==> config.mk <==
export PLATFORM = ihp-sg13g2
export DESIGN_NAME = u_share
export DESIGN_NICKNAME = d
export VERILOG_FILES = /design/src/rtl/u_pkg.sv /design/src/rtl/u.sv /design/src/rtl/u_rr_pick.sv /design/src/rtl/u_share.sv
export SDC_FILE = /design/constraint.sdc
export NUM_CORES = 1
export LEC_CHECK = 0
export BUFFER_PORTS_ARGS = -buffer_cell sg13g2_buf_2
export CORE_MARGIN = 25
export CORE_UTILIZATION = 40
export CTS_CLUSTER_DIAMETER = 200
export DETAILED_ROUTE_END_ITERATION = 6
export RECOVER_POWER = 25
export SYNTH_ARGS = -nofsm -noshare
export SYNTH_HDL_FRONTEND = slang
export SYNTH_SLANG_ARGS = --single-unit
export TNS_END_PERCENT = 1
==> constraint.sdc <==
create_clock -name i_clk -period 5.89 [get_ports i_clk]
set_input_delay 0.8835 -clock i_clk [delete_from_list [all_inputs] [get_ports i_clk]]
set_output_delay 0.8835 -clock i_clk [all_outputs]
set_load 0.01 [all_outputs]
==> src/rtl/u_pkg.sv <==
// Shared types and constants for the u_share thermometer-code scheduler.
// Latency: n/a (package only).
// Backpressure: n/a (package only).
//
// Contents: statistics counter width/ceiling and a saturating increment helper.
// The response record u_rsp_t depends on the user's W and N, so it is declared
// in the user from its own localparams (see u_share).
package u_pkg;

  localparam int unsigned U_STAT_W = 16;
  localparam logic [U_STAT_W-1:0] U_STAT_MAX = '1;

  // Increment that sticks at the ceiling instead of wrapping to zero.
  function automatic logic [U_STAT_W-1:0] u_sat_inc(input logic [U_STAT_W-1:0] cnt);
    return (cnt == U_STAT_MAX) ? cnt : cnt + 1'b1;
  endfunction

endpackage

==> src/rtl/u.sv <==
// Combinational unary/thermometer-code checker.
// Latency: 0 cycles (purely combinational).
// Backpressure: none; output follows input.
//
// Ports:
//   i_x         W-bit candidate vector
//   o_is_unary  vector is an admitted code (0..01..1 incl. zero, optionally complements)
//   o_inv       admitted in complemented form (is_unary & msb)
module u #(
  parameter int W                     = 16,
  parameter bit P_ADMIT_COMPLIMENT_EN = 1'b1
) (
  input  logic [W-1:0] i_x,
  output logic         o_is_unary,
  output logic         o_inv
);

  logic [W-1:0] x_inc;
  logic [W-1:0] nx;
  logic [W-1:0] nx_inc;
  logic         thermo_lo;
  logic         thermo_hi;

  always_comb begin
    x_inc  = i_x + 1'b1;
    nx     = ~i_x;
    nx_inc = nx + 1'b1;
    // x & (x+1) == 0 holds exactly for 2^k-1. Requiring msb=0 keeps all-ones
    // out of the plain form; it is only reachable as the complement of zero.
    thermo_lo  = ~i_x[W-1] & ((i_x & x_inc) == '0);
    // Complemented form: 1..10..0, which always has msb=1 (all-ones included).
    thermo_hi  = P_ADMIT_COMPLIMENT_EN & i_x[W-1] & ((nx & nx_inc) == '0);
    o_is_unary = thermo_lo | thermo_hi;
    o_inv      = o_is_unary & i_x[W-1];
  end

endmodule

==> src/rtl/u_rr_pick.sv <==
// Combinational round-robin picker: first valid requester at or above ptr, wrapping modulo N.
// Latency: 0 cycles (purely combinational).
// Backpressure: none; the caller decides whether the grant is taken.
//
// Ports:
//   i_vld      per-requester valid
//   i_ptr      search start index (always < N)
//   o_gnt_vld  at least one requester is valid
//   o_gnt      granted requester index
module u_rr_pick #(
  parameter  int N  = 4,
  localparam int IW = $clog2(N)
) (
  input  logic [N-1:0]  i_vld,
  input  logic [IW-1:0] i_ptr,
  output logic          o_gnt_vld,
  output logic [IW-1:0] o_gnt
);

  logic [2*N-1:0] dbl;
  logic [2*N-1:0] keep;
  logic [2*N-1:0] masked;
  int             idx;

  always_comb begin
    // Doubling the vector turns the wrap-around search into a plain
    // lowest-set-bit search over bits [ptr .. ptr+N-1].
    dbl  = {i_vld, i_vld};
    keep = '0;
    for (int i = 0; i < 2*N; i++) begin
      keep[i] = (i >= int'(i_ptr));
    end
    masked = dbl & keep;

    idx = 0;
    for (int i = 2*N-1; i >= 0; i--) begin
      if (masked[i]) idx = i;
    end
    if (idx >= N) idx = idx - N;

    o_gnt_vld = |i_vld;
    o_gnt     = IW'(idx);
  end

endmodule

==> src/rtl/u_share.sv <==
// Round-robin time-share of one thermometer-code checker among N requesters, with accept/reject stats.
// Latency: 1 cycle from accept to registered verdict on the response channel.
// Backpressure: a held response (o_rsp_vld & ~i_rsp_rdy) freezes o_rsp_* and drops all o_req_rdy.
//
// Ports:
//   i_clk, i_arst_n          clock, asynchronous active-low reset
//   i_req_vld/i_req_x        per-requester valid and W-bit vector (requester k at [k*W +: W])
//   o_req_rdy                per-requester ready, one-hot or zero
//   o_rsp_vld/i_rsp_rdy      response handshake
//   o_rsp_id/x/is_unary/inv  registered verdict tagged with requester index
//   i_stat_clr               synchronous clear of both counters (wins over increment)
//   o_acc_cnt/o_rej_cnt      saturating admitted/rejected counts
module u_share
  import u_pkg::*;
#(
  parameter  int W                     = 16,
  parameter  int N                     = 4,
  parameter  bit P_ADMIT_COMPLIMENT_EN = 1'b1,
  localparam int IW                    = $clog2(N)
) (
  input  logic                i_clk,
  input  logic                i_arst_n,
  input  logic [N-1:0]        i_req_vld,
  input  logic [N*W-1:0]      i_req_x,
  output logic [N-1:0]        o_req_rdy,
  output logic                o_rsp_vld,
  input  logic                i_rsp_rdy,
  output logic [IW-1:0]       o_rsp_id,
  output logic [W-1:0]        o_rsp_x,
  output logic                o_rsp_is_unary,
  output logic                o_rsp_inv,
  input  logic                i_stat_clr,
  output logic [U_STAT_W-1:0] o_acc_cnt,
  output logic [U_STAT_W-1:0] o_rej_cnt
);

  typedef struct packed {
    logic [IW-1:0] id;
    logic [W-1:0]  x;
    logic          is_unary;
    logic          inv;
  } u_rsp_t;

  logic                gnt_vld;
  logic [IW-1:0]       gnt;
  logic [W-1:0]        gnt_x;
  logic                chk_unary;
  logic                chk_inv;
  logic                can_load;
  logic                accept;

  u_rsp_t              rsp_q,     rsp_d;
  logic                rsp_vld_q, rsp_vld_d;
  logic [IW-1:0]       ptr_q,     ptr_d;
  logic [U_STAT_W-1:0] acc_q,     acc_d;
  logic [U_STAT_W-1:0] rej_q,     rej_d;

  u_rr_pick #(
    .N (N)
  ) u_pick (
    .i_vld     (i_req_vld),
    .i_ptr     (ptr_q),
    .o_gnt_vld (gnt_vld),
    .o_gnt     (gnt)
  );

  // Only the granted vector reaches the shared checker.
  always_comb begin
    gnt_x = '0;
    for (int k = 0; k < N; k++) begin
      if (gnt == IW'(k)) gnt_x = i_req_x[k*W +: W];
    end
  end

  u #(
    .W                     (W),
    .P_ADMIT_COMPLIMENT_EN (P_ADMIT_COMPLIMENT_EN)
  ) u_chk (
    .i_x        (gnt_x),
    .o_is_unary (chk_unary),
    .o_inv      (chk_inv)
  );

  // The response slot can take a new entry when empty or being drained this
  // cycle; ready never looks at i_req_x.
  assign can_load = ~rsp_vld_q | i_rsp_rdy;

  always_comb begin
    o_req_rdy = '0;
    for (int k = 0; k < N; k++) begin
      o_req_rdy[k] = gnt_vld & can_load & (gnt == IW'(k));
    end
  end

  assign accept = |(i_req_vld & o_req_rdy);

  always_comb begin
    rsp_d     = rsp_q;
    rsp_vld_d = rsp_vld_q;
    ptr_d     = ptr_q;
    if (accept) begin
      rsp_vld_d      = 1'b1;
      rsp_d.id       = gnt;
      rsp_d.x        = gnt_x;
      rsp_d.is_unary = chk_unary;
      rsp_d.inv      = chk_inv;
      // Explicit wrap so non-power-of-two N never lands on an unused index.
      ptr_d          = (gnt == IW'(N-1)) ? '0 : gnt + 1'b1;
    end else if (i_rsp_rdy) begin
      rsp_vld_d = 1'b0;
    end
  end

  always_comb begin
    acc_d = acc_q;
    rej_d = rej_q;
    if (i_stat_clr) begin
      acc_d = '0;
      rej_d = '0;
    end else if (accept) begin
      if (chk_unary) acc_d = u_sat_inc(acc_q);
      else           rej_d = u_sat_inc(rej_q);
    end
  end

  always_ff @(posedge i_clk or negedge i_arst_n) begin
    if (!i_arst_n) begin
      rsp_q     <= '0;
      rsp_vld_q <= 1'b0;
      ptr_q     <= '0;
      acc_q     <= '0;
      rej_q     <= '0;
    end else begin
      rsp_q     <= rsp_d;
      rsp_vld_q <= rsp_vld_d;
      ptr_q     <= ptr_d;
      acc_q     <= acc_d;
      rej_q     <= rej_d;
    end
  end

  assign o_rsp_vld      = rsp_vld_q;
  assign o_rsp_id       = rsp_q.id;
  assign o_rsp_x        = rsp_q.x;
  assign o_rsp_is_unary = rsp_q.is_unary;
  assign o_rsp_inv      = rsp_q.inv;
  assign o_acc_cnt      = acc_q;
  assign o_rej_cnt      = rej_q;

endmodule

# Word level (Yosys, flattened, before mapping)
# Index checks and enable logic that the tools add are counted.
[classes] add_sub_neg=6 order_cmp=4 n_eq_ne=8 mux=24 bitwise_logic=17 reduce_logical=10
[ops] cell="two-way mux 16 bit" n=12
[ops] cell="adder 16 x 1 -> 16 bit, second input constant" n=4
[ops] cell="AND 16 bit" n=2
[ops] cell="equality test 16 bit, second input constant" n=2
[ops] cell="zero test 16 bit" n=2
[ops] cell="two-way mux 3 bit" n=8
[ops] cell="NOT 16 bit" n=1
[ops] cell="AND 1 bit" n=8
[ops] cell="AND 8 bit" n=1
[ops] cell="OR reduction 4 bit" n=2
[ops] cell="!= test 2 bit, second input constant" n=3
[ops] cell="AND reduction 3 bit" n=2
[ops] cell="nonzero test 2 bit" n=3
[ops] cell="AND 4 bit" n=1
[ops] cell="equality test 2 bit, second input constant" n=2
[ops] cell="greater-or-equal comparator 1 x 2 -> 1 bit, first input constant" n=2
[ops] cell="two-way mux 2 bit" n=2
[ops] cell="greater-or-equal comparator 3 bit, second input constant" n=1
[ops] cell="adder 2 x 1 -> 2 bit, second input constant" n=1
[ops] cell="equality test 2 x 1 -> 1 bit, second input constant" n=1
[ops] cell="greater-or-equal comparator 2 bit, first input constant" n=1
[ops] cell="zero test 2 bit" n=1
[ops] cell="two-way mux 1 bit" n=2
[ops] cell="NOT 1 bit" n=2
[ops] cell="other kinds (2)" n=3
[totals] regBits=55 inputBits=72

# Logic depth before layout (Yosys ltp)
# Gate-level depths: netlist of the first run.
[depth] ltp_word=26 depth_mapped=14 depth_no_buf=9

# Hierarchy
# Synthesis of the first run repeated with hierarchy kept, for this count alone.
[unflattened] cells_unflattened=343 area_unflattened_um2=6108.9
[modules_own_cells] mod="u_share" instances=1 cells_per_inst=288 area_each_um2=5588.3 seq_area_each_um2=2694.4
[modules_own_cells] mod="u" instances=1 cells_per_inst=41 area_each_um2=390.0 seq_area_each_um2=0.0
[modules_own_cells] mod="u_rr_pick" instances=1 cells_per_inst=14 area_each_um2=130.6 seq_area_each_um2=0.0

# Worst setup path after synthesis of the first run
# No wires, ideal clock.
[synth_timing] path_kind="input to output" startpoint="in i_req_vld[2]" endpoint="out o_req_rdy[0]" t_arrival_ps=2019 t_required_ps=5007 path_slack_ps=2988 path_stages=9 path_buffers=6 path_cell_list="buf_8 -> buf_1 -> buf_1 -> nor4_1 -> or2_1 -> buf_1 -> buf_1 -> buf_1 -> nor2_1"
[synth_between] elab_chain_cells=12 elab_cells_between_ends=15 cone_classes="1 x add/sub; 1 x order compare; 8 x mux; 3 x bitwise; 2 x reduce/logical"
[synth_lines] item="from (decl)" line="u_share.sv:23" text="input logic [N-1:0] i_req_vld,"
[synth_lines] item="AND 8 bit" line="u_rr_pick.sv:33" text="masked = dbl & keep;"
[synth_lines] item="two-way mux 3 bit (7 in a row)" line="u_rr_pick.sv:37" text="if (masked[i]) idx = i;"
[synth_lines] item="greater-or-equal comparator 3 bit / subtractor 2 x 1 -> 2 bit (equally long branches)" line="u_rr_pick.sv:39" text="if (idx >= N) idx = idx - N;"
[synth_lines] item="two-way mux 2 bit" line="u_rr_pick.sv:39"
[synth_lines] item="zero test 2 bit" line="u_share.sv:91" text="o_req_rdy[k] = gnt_vld & can_load & (gnt == IW'(k));"
[synth_lines] item="AND 1 bit *" line="u_share.sv:91"
[synth_lines] item="to (decl)" line="u_share.sv:25" text="output logic [N-1:0] o_req_rdy,"
# Every way passes the cells marked *; elsewhere a longest branch is shown, timed or not.

# Worst setup path after layout of the first run
[layout_timing] startpoint="in i_req_vld[1]" endpoint="reg acc_q[5] (netlist: o_acc_cnt[5])"
[layout_between] elab_chain_cells=22 elab_cells_between_ends=40 cone_classes="3 x add/sub; 1 x order compare; 3 x eq/ne; 11 x mux; 14 x bitwise; 8 x reduce/logical"
[layout_lines] item="AND 8 bit" line="u_rr_pick.sv:33"
[layout_lines] item="two-way mux 3 bit (6 in a row)" line="u_rr_pick.sv:37"
[layout_lines] item="greater-or-equal comparator 3 bit / subtractor 2 x 1 -> 2 bit (equally long branches)" line="u_rr_pick.sv:39"
[layout_lines] item="two-way mux 2 bit" line="u_rr_pick.sv:39"
[layout_lines] item="zero test 2 bit" line="u_share.sv:71, u_share.sv:91"
[layout_lines] item="two-way mux 16 bit (4 in a row)" line="u_share.sv:71" text="if (gnt == IW'(k)) gnt_x = i_req_x[k*W +: W];"
[layout_lines] item="NOT 16 bit" line="u.sv:26" text="nx = ~i_x;"
[layout_lines] item="adder 16 x 1 -> 16 bit" line="u.sv:27" text="nx_inc = nx + 1'b1;"
[layout_lines] item="AND 16 bit" line="u.sv:32" text="thermo_hi = P_ADMIT_COMPLIMENT_EN & i_x[W-1] & ((nx & nx_inc) == '0);"
[layout_lines] item="zero test 16 bit" line="u.sv:32"
[layout_lines] item="AND 1 bit" line="u.sv:32"
[layout_lines] item="OR 1 bit" line="u.sv:33" text="o_is_unary = thermo_lo | thermo_hi;"
[layout_lines] item="nonzero test 2 bit (no source line)"
[layout_lines] item="AND reduction 3 bit (no source line) *"
[layout_lines] item="to (signal assigned)" line="u_share.sv:131" text="acc_q <= '0;"
[layout_lines] item="to (signal assigned)" line="u_share.sv:137" text="acc_q <= acc_d;"
[layout_lines] item="to (decl)" line="u_share.sv:55" text="logic [U_STAT_W-1:0] acc_q, acc_d;"
# Marked as above.
# A chain may end at the register's enable or synchronous reset.

==> run summary, run 1 <==
Vias in the first global route: 4,070
Average cell area after synthesis: 15.08 µm²
Placed inst area: 8341 µm²
CTS clk-pin slew, worst paths: 50 ps
Max-slew violation count: 0
Chip Width: 185.4 µm
Initial antenna violation count: 0
Total CTS buffers: 9
Yosys top cell by area: dfrbpq_1
Yosys reg bits: 55
Nets: 704
Outcome: finished, final reports clean
Most frequent cells in the layout: 124 x buf_2, 55 x dfrbpq_1, 52 x buf_1
Leak: 621.5 nW
Worst slew pin tran: 365.3 ps
RePlAce Congestion: 0.5863
Warnings from Yosys: 1
Synthesized instance count: 486
Post-CTS Hold Buffers: 0
Final Hold Viols: 0
Worst Path Class, Setup: in -> reg
Crit path required time: 6010 ps
Crit path max fanout: 8
First-pass GRT wire length: 27.63 mm
Pins over their fanout limit: 0
Complex-gate fraction of the synthesized area: 0.1146
Root Buffer: buf_4
Antenna Diode Count: 0
# rows: 35
Rel. slew slack: 0.8543
Max-Cap Viols: 0
Mux share of post-synthesis cell area: 0.09901
Die ar.: 34,360 µm²
Final setup viols: 0
Non-filler cells, final: 631
Share of cells above drive strength 1: 0.2409
Final Cell Area: 8470 µm²
Drc violations: 0
Commonest non-fill, non-tap cell in the layout: buf_2
Critical Path Start Type: input port
Via count: 4,021
Post-synthesis simple-gate area fraction: 0.3441
# H-tree levels: 3
Total grt overflow: 0
Area delta synth->final: 15.54%
Setup TNS: 0 ps
Syn Nets: 558
CTS tree: built
Core Util, Final: 0.4746
GRT Overall Usage: 0.07177
Drt pass-1 iters: 4
Worst Path Arrival: 3450 ps
Starting density of the core: 0.4108
DP HPWL: 15.74 mm
Sequential cell area fraction in the yosys report: 0.3676
Post-CTS Setup Repair Bufs: 0
Routed Wire Length: 18.58 mm
Min-Delay Path Class: reg -> reg
Area contributors post-synth: dfrbpq_1 37%, mux2_1 9.9%, nand3_1 5.2%
RSZ-0062 raised after global routing: no
# fillers: 1,102
FMAX: 0.3007 GHz
Placed cell count: 621
Port Buffers: 128
Worst skew pair latency: 240 ps
Largest net degree at the start of global routing: 9
Crit path capture type: register
# resized after CTS: 0
Iteration-0 DRC Markers: 182
Core area: 17,840 µm²
WL/cell: 29.45 µm
Final ANT Viol Nets: 0
Mapped Area: 7330 µm²
Via density: 6.372
Xor/xnor cell area share of the yosys netlist: 0
I/O pins: 129
Final Cycle Share: 0.5646
Largest family of logic cells by synthesized area: simple AND/OR/NAND/NOR gates
Final Critical Period: 3326 ps
Max clock buf depth: 2
Post-synth top area share: 0.3676
PD cells: 109.6 nW/µm²
VDD IR max: 1.894 mV
Die Ht: 185.4 µm
Well-Tap Cells: 0
Num Clock Sinks: 55
Layout Skew: 5.164 ps
Post-synthesis cell type count: 33
==> stage by stage <==
step | hold WS [ps] | total power [W] | worst slack [ps]
after global routing | 303.1 | 0.0009723 | 2319
final | 289.8 | 0.0009286 | 2564
after global placement | 273.6 | 0.0007940 | 2476
after detailed placement | 277.4 | 0.0007996 | 2356
after CTS | 292.5 | 0.0009351 | 2620
after floorplan | 287.7 | 0.0007210 | 2988
==> critical path: stages <==
cell     delay (ps)
buf_1            80
buf_1           150
or3_1           130
o21ai_1         120
buf_1           180
buf_1           160
o21ai_1         160
nand4_1         260
nor4_1          200
nor2b_1         140
or4_1           270
buf_1           200
buf_1           240
a21oi_2         110
mux2_1          170
==> cell type report <==
class / count / area, µm² / area share
multi-input cells: 381 / 4088 / 0.4826
clock inverters: 1 / 5.443 / 0.0006427
clock buffers: 9 / 130.6 / 0.01542
flip-flops and latches: 55 / 2694 / 0.3181
repair buffers: 176 / 1502 / 0.1774
inverters: 9 / 48.99 / 0.005784
==> logic make-up (layout without fill, tap and decap cells) <==
kind of cell	after synthesis	in the layout
buf+inv	50	195
simple gates	261	261
flops	55	55
compound gates	80	80
mux	40	40
==> final timing paths <==
| kind | start | endpoint | slack (ps) | depth (start not counted) |
|---|---|---|---|---|
| setup / recovery | i_req_vld[1] | o_acc_cnt[5] | 2560 | 15 |
| hold / removal | o_rsp_x[0] | o_rsp_x[0] | 290 | 2 |
| setup reg to reg | ptr_q[1] | o_acc_cnt[5] | 3070 | 14 |
| hold reg to reg | o_rsp_x[0] | o_rsp_x[0] | 290 | 2 |
| max in group asynchronous | i_arst_n | o_rsp_x[0] | 4170 | 4 |
| min in group asynchronous | i_arst_n | o_acc_cnt[5] | 910 | 1 |
==> sequential cells by signal (all words and copies together) (netlist names) <==
name and cells:
o_rsp_id 2, o_rsp_x 16, ptr_q 2, o_acc_cnt 16, o_rsp_inv 1, o_rej_cnt 16, o_rsp_vld 1, o_rsp_is_unary 1
==> power breakdown <==
group	switching, W	internal, W
Combinational	0.000131	0.000101
Sequential	0.0000136	0.000545
Clock	0.0000799	0.0000570
Total	0.000225	0.000703
==> Yosys cell counts <==
cell type,instances
a21o_1,4
a21oi_1,12
a21oi_2,15
a221oi_1,1
a22oi_1,7
and2_1,10
and3_1,6
and4_1,23
buf_1,21
buf_16,2
buf_2,6
buf_4,9
buf_8,3
dfrbpq_1,55
inv_1,9
mux2_1,40
nand2_1,39
nand2b_1,5
nand2b_2,1
nand3_1,42
nand3b_1,17
nand4_1,22
nor2_1,41
nor2_2,1
nor2b_1,34
nor3_1,9
nor3_2,1
nor4_1,5
nor4_2,1
o21ai_1,41
or2_1,1
or3_1,1
or4_1,2
==> routing by layer <==
layer,vias to the layer above,track usage,wire [µm]
Metal5,-,0,0
Metal4,0,0.0009245,346
Metal3,85,0.1308,9621
Metal2,1862,0.1578,8616
Metal1,2074,-,-
Power figures use the tool's default switching activity.
==> inputs of run 2 (changes only) <==
--- a/config.mk
+++ b/config.mk
@@ -10,6 +10,7 @@
 export CORE_UTILIZATION = 40
 export CTS_CLUSTER_DIAMETER = 200
 export DETAILED_ROUTE_END_ITERATION = 6
+export PLACE_DENSITY = 0.66
 export RECOVER_POWER = 25
 export SYNTH_ARGS = -nofsm -noshare
 export SYNTH_HDL_FRONTEND = slang
==> constraint.sdc (replaced) <==
create_clock -name i_clk -period 3 [get_ports i_clk]
set_input_delay 0.45 -clock i_clk [delete_from_list [all_inputs] [get_ports i_clk]]
set_output_delay 0.45 -clock i_clk [all_outputs]
set_load 0.01 [all_outputs]
==> run 2 against run 1 <==
  * Cell area is 0.77% higher
  * Non-clock buffer count is 3 higher
  * Highest routed layer unchanged
  * Clock power is 94% higher
  * Sequential share of layout area is 0.24 points lower
  * First-iteration DRC count is 18% higher
  * Utilization is 0.37 points higher
  * Largest cell class unchanged
  * Sequential cell count stayed put
  * Critical path depth is 2 lower
  * Wire length is 0.84% lower
  * Critical endpoint is now o_acc_cnt[3]
==> run summary, run 2 (same netlist as run 1, synthesis figures left out) <==
Outcome: finished, final reports clean
Largest net degree at the start of global routing: 9 (unchanged)
# H-tree levels: 3 (unchanged)
Core area: 17,840 µm² (unchanged)
Total CTS buffers: 9 (unchanged)
Via count: 4,005 (-0.40%)
Final ANT Viol Nets: 0 (unchanged)
VDD IR max: 2.218 mV (+17%)
Routed length on Metal2: 8.910 mm (+3.4%)
Nets: 707 (+0.43%)
Well-Tap Cells: 0 (unchanged)
CTS tree: built
Total grt overflow: 0 (unchanged)
# fillers: 1,101 (-0.091%)
Die Ht: 185.4 µm (unchanged)
Routed Wire Length: 18.43 mm (-0.84%)
# rows: 35 (unchanged)
Post-CTS Setup Repair Bufs: 0 (unchanged)
Final Cycle Share: 0.8875
Placed cell count: 624 (+0.48%)
Worst Path Arrival: 2780 ps (-670 ps)
Antenna Diode Count: 0 (unchanged)
Critical Path Start Type: register
Vias in the first global route: 4,225 (+3.8%)
# resized after CTS: 0 (unchanged)
Port Buffers: 128 (unchanged)
FMAX: 0.3756 GHz
Layout Skew: 9.601 ps (+4.437 ps)
First-pass GRT wire length: 28.02 mm (+1.4%)
Setup TNS: 0 ps (unchanged)
Metal3 WL: 9.202 mm (-4.4%)
Final Critical Period: 2662 ps
Final setup viols: 0 (unchanged)
Worst slew pin tran: 489.1 ps (+123.8 ps)
WL/cell: 29.07 µm (-1.3%)
Min-Delay Path Class: reg -> reg
Final Hold Viols: 0 (unchanged)
Placed inst area: 8401 µm² (+0.72%)
RePlAce Congestion: 0.5858 (about the same)
Most frequent cells in the layout: 130 x buf_2, 55 x dfrbpq_1, 47 x buf_1
RSZ-0062 raised after global routing: no
Die ar.: 34,360 µm² (unchanged)
Leak: 617.9 nW (-0.59%)
Metal4 Wirelength: 314 µm (-9.2%)
Post-CTS Hold Buffers: 0 (unchanged)
Commonest non-fill, non-tap cell in the layout: buf_2
Share of cells above drive strength 1: 0.2524 (+0.01148)
CTS clk-pin slew, worst paths: 50 ps (about the same)
Iteration-0 DRC Markers: 214 (+18%)
I/O pins: 129 (unchanged)
Pins over their fanout limit: 0 (unchanged)
Worst skew pair latency: 240 ps (about the same)
Initial antenna violation count: 0 (unchanged)
GRT Overall Usage: 0.07209 (+0.0003177)
Drt pass-1 iters: 4 (unchanged)
Core Util, Final: 0.4783 (+0.003661)
Worst Path Class, Setup: reg -> reg
Root Buffer: buf_4
Rel. slew slack: 0.8049 (-0.04936)
Crit path max fanout: 8 (unchanged)
Starting density of the core: 0.4108 (unchanged)
Non-filler cells, final: 634 (+0.48%)
Crit path required time: 3110 ps (-2900 ps)
Max clock buf depth: 2 (unchanged)
Area delta synth->final: 16.44%
Pre-CTS setup slack: 194.7 ps (-2161 ps)
Max-Cap Viols: 0 (unchanged)
Final Cell Area: 8535 µm² (+0.77%)
Final worst slack: 337.6 ps (-2227 ps)
PD cells: 215.1 nW/µm² (+96%)
Chip Width: 185.4 µm (unchanged)
Via density: 6.317 (-0.87%)
Num Clock Sinks: 55 (unchanged)
Max-slew violation count: 0 (unchanged)
Crit path capture type: register
Drc violations: 0 (unchanged)
DP HPWL: 15.53 mm (-1.3%)
## run 2: power by group
group / internal [W] / switching, W
logic: 0.000212 / 0.000261
clock network: 0.000112 / 0.000154
registers: 0.00107 / 0.0000264
## run 2: final timing paths
check | depth (start not counted) | slack, ps | start | end
max | 13 | 340 | ptr_q[1] | o_acc_cnt[3]
min | 2 | 290 | o_rsp_x[1] | o_rsp_x[1]
max reg2reg | 13 | 340 | ptr_q[1] | o_acc_cnt[3]
min reg2reg | 2 | 290 | o_rsp_x[1] | o_rsp_x[1]
max in group asynchronous | 3 | 1950 | i_arst_n | o_rsp_vld
min in group asynchronous | 1 | 490 | i_arst_n | o_acc_cnt[11]
## run 2: layout make-up
cell class / instances / area, µm² / area share
Clock buffer: 9 / 130.6 / 0.01531
Multi-Input combinational cell: 381 / 4088 / 0.4790
Inverter: 9 / 48.99 / 0.005740
Timing Repair Buffer: 179 / 1568 / 0.1837
Sequential cell: 55 / 2694 / 0.3157
Clock inverter: 1 / 5.443 / 0.0006378
## run 2: stage by stage
step / hold WS (ps) / total power, W
after CTS: 290.5 / 0.001842
after floorplan: 287.7 / 0.001415
after global routing: 304.3 / 0.001920
after global placement: 274.5 / 0.001573
after detailed placement: 276.5 / 0.001583
final: 286.3 / 0.001836
## run 2: routing by layer
metal / part of all wire / track usage / vias to the layer above
Metal5: 0 / 0 / -
Metal4: 0.017 / 0.0009245 / 0
Metal3: 0.50 / 0.1287 / 63
Metal2: 0.48 / 0.1619 / 1855
Metal1: - / - / 2087
## run 2: worst max-delay path, cell delays in order (launching register included)
cell and delay (ps):
dfrbpq_1 240, buf_1 170, nor2_1 90, a221oi_1 290, buf_8 160, buf_2 100, nand3b_1 90, nand4_1 230
nor4_1 210, nor2b_1 130, or4_1 320, buf_1 230, a21oi_2 100, mux2_1 170
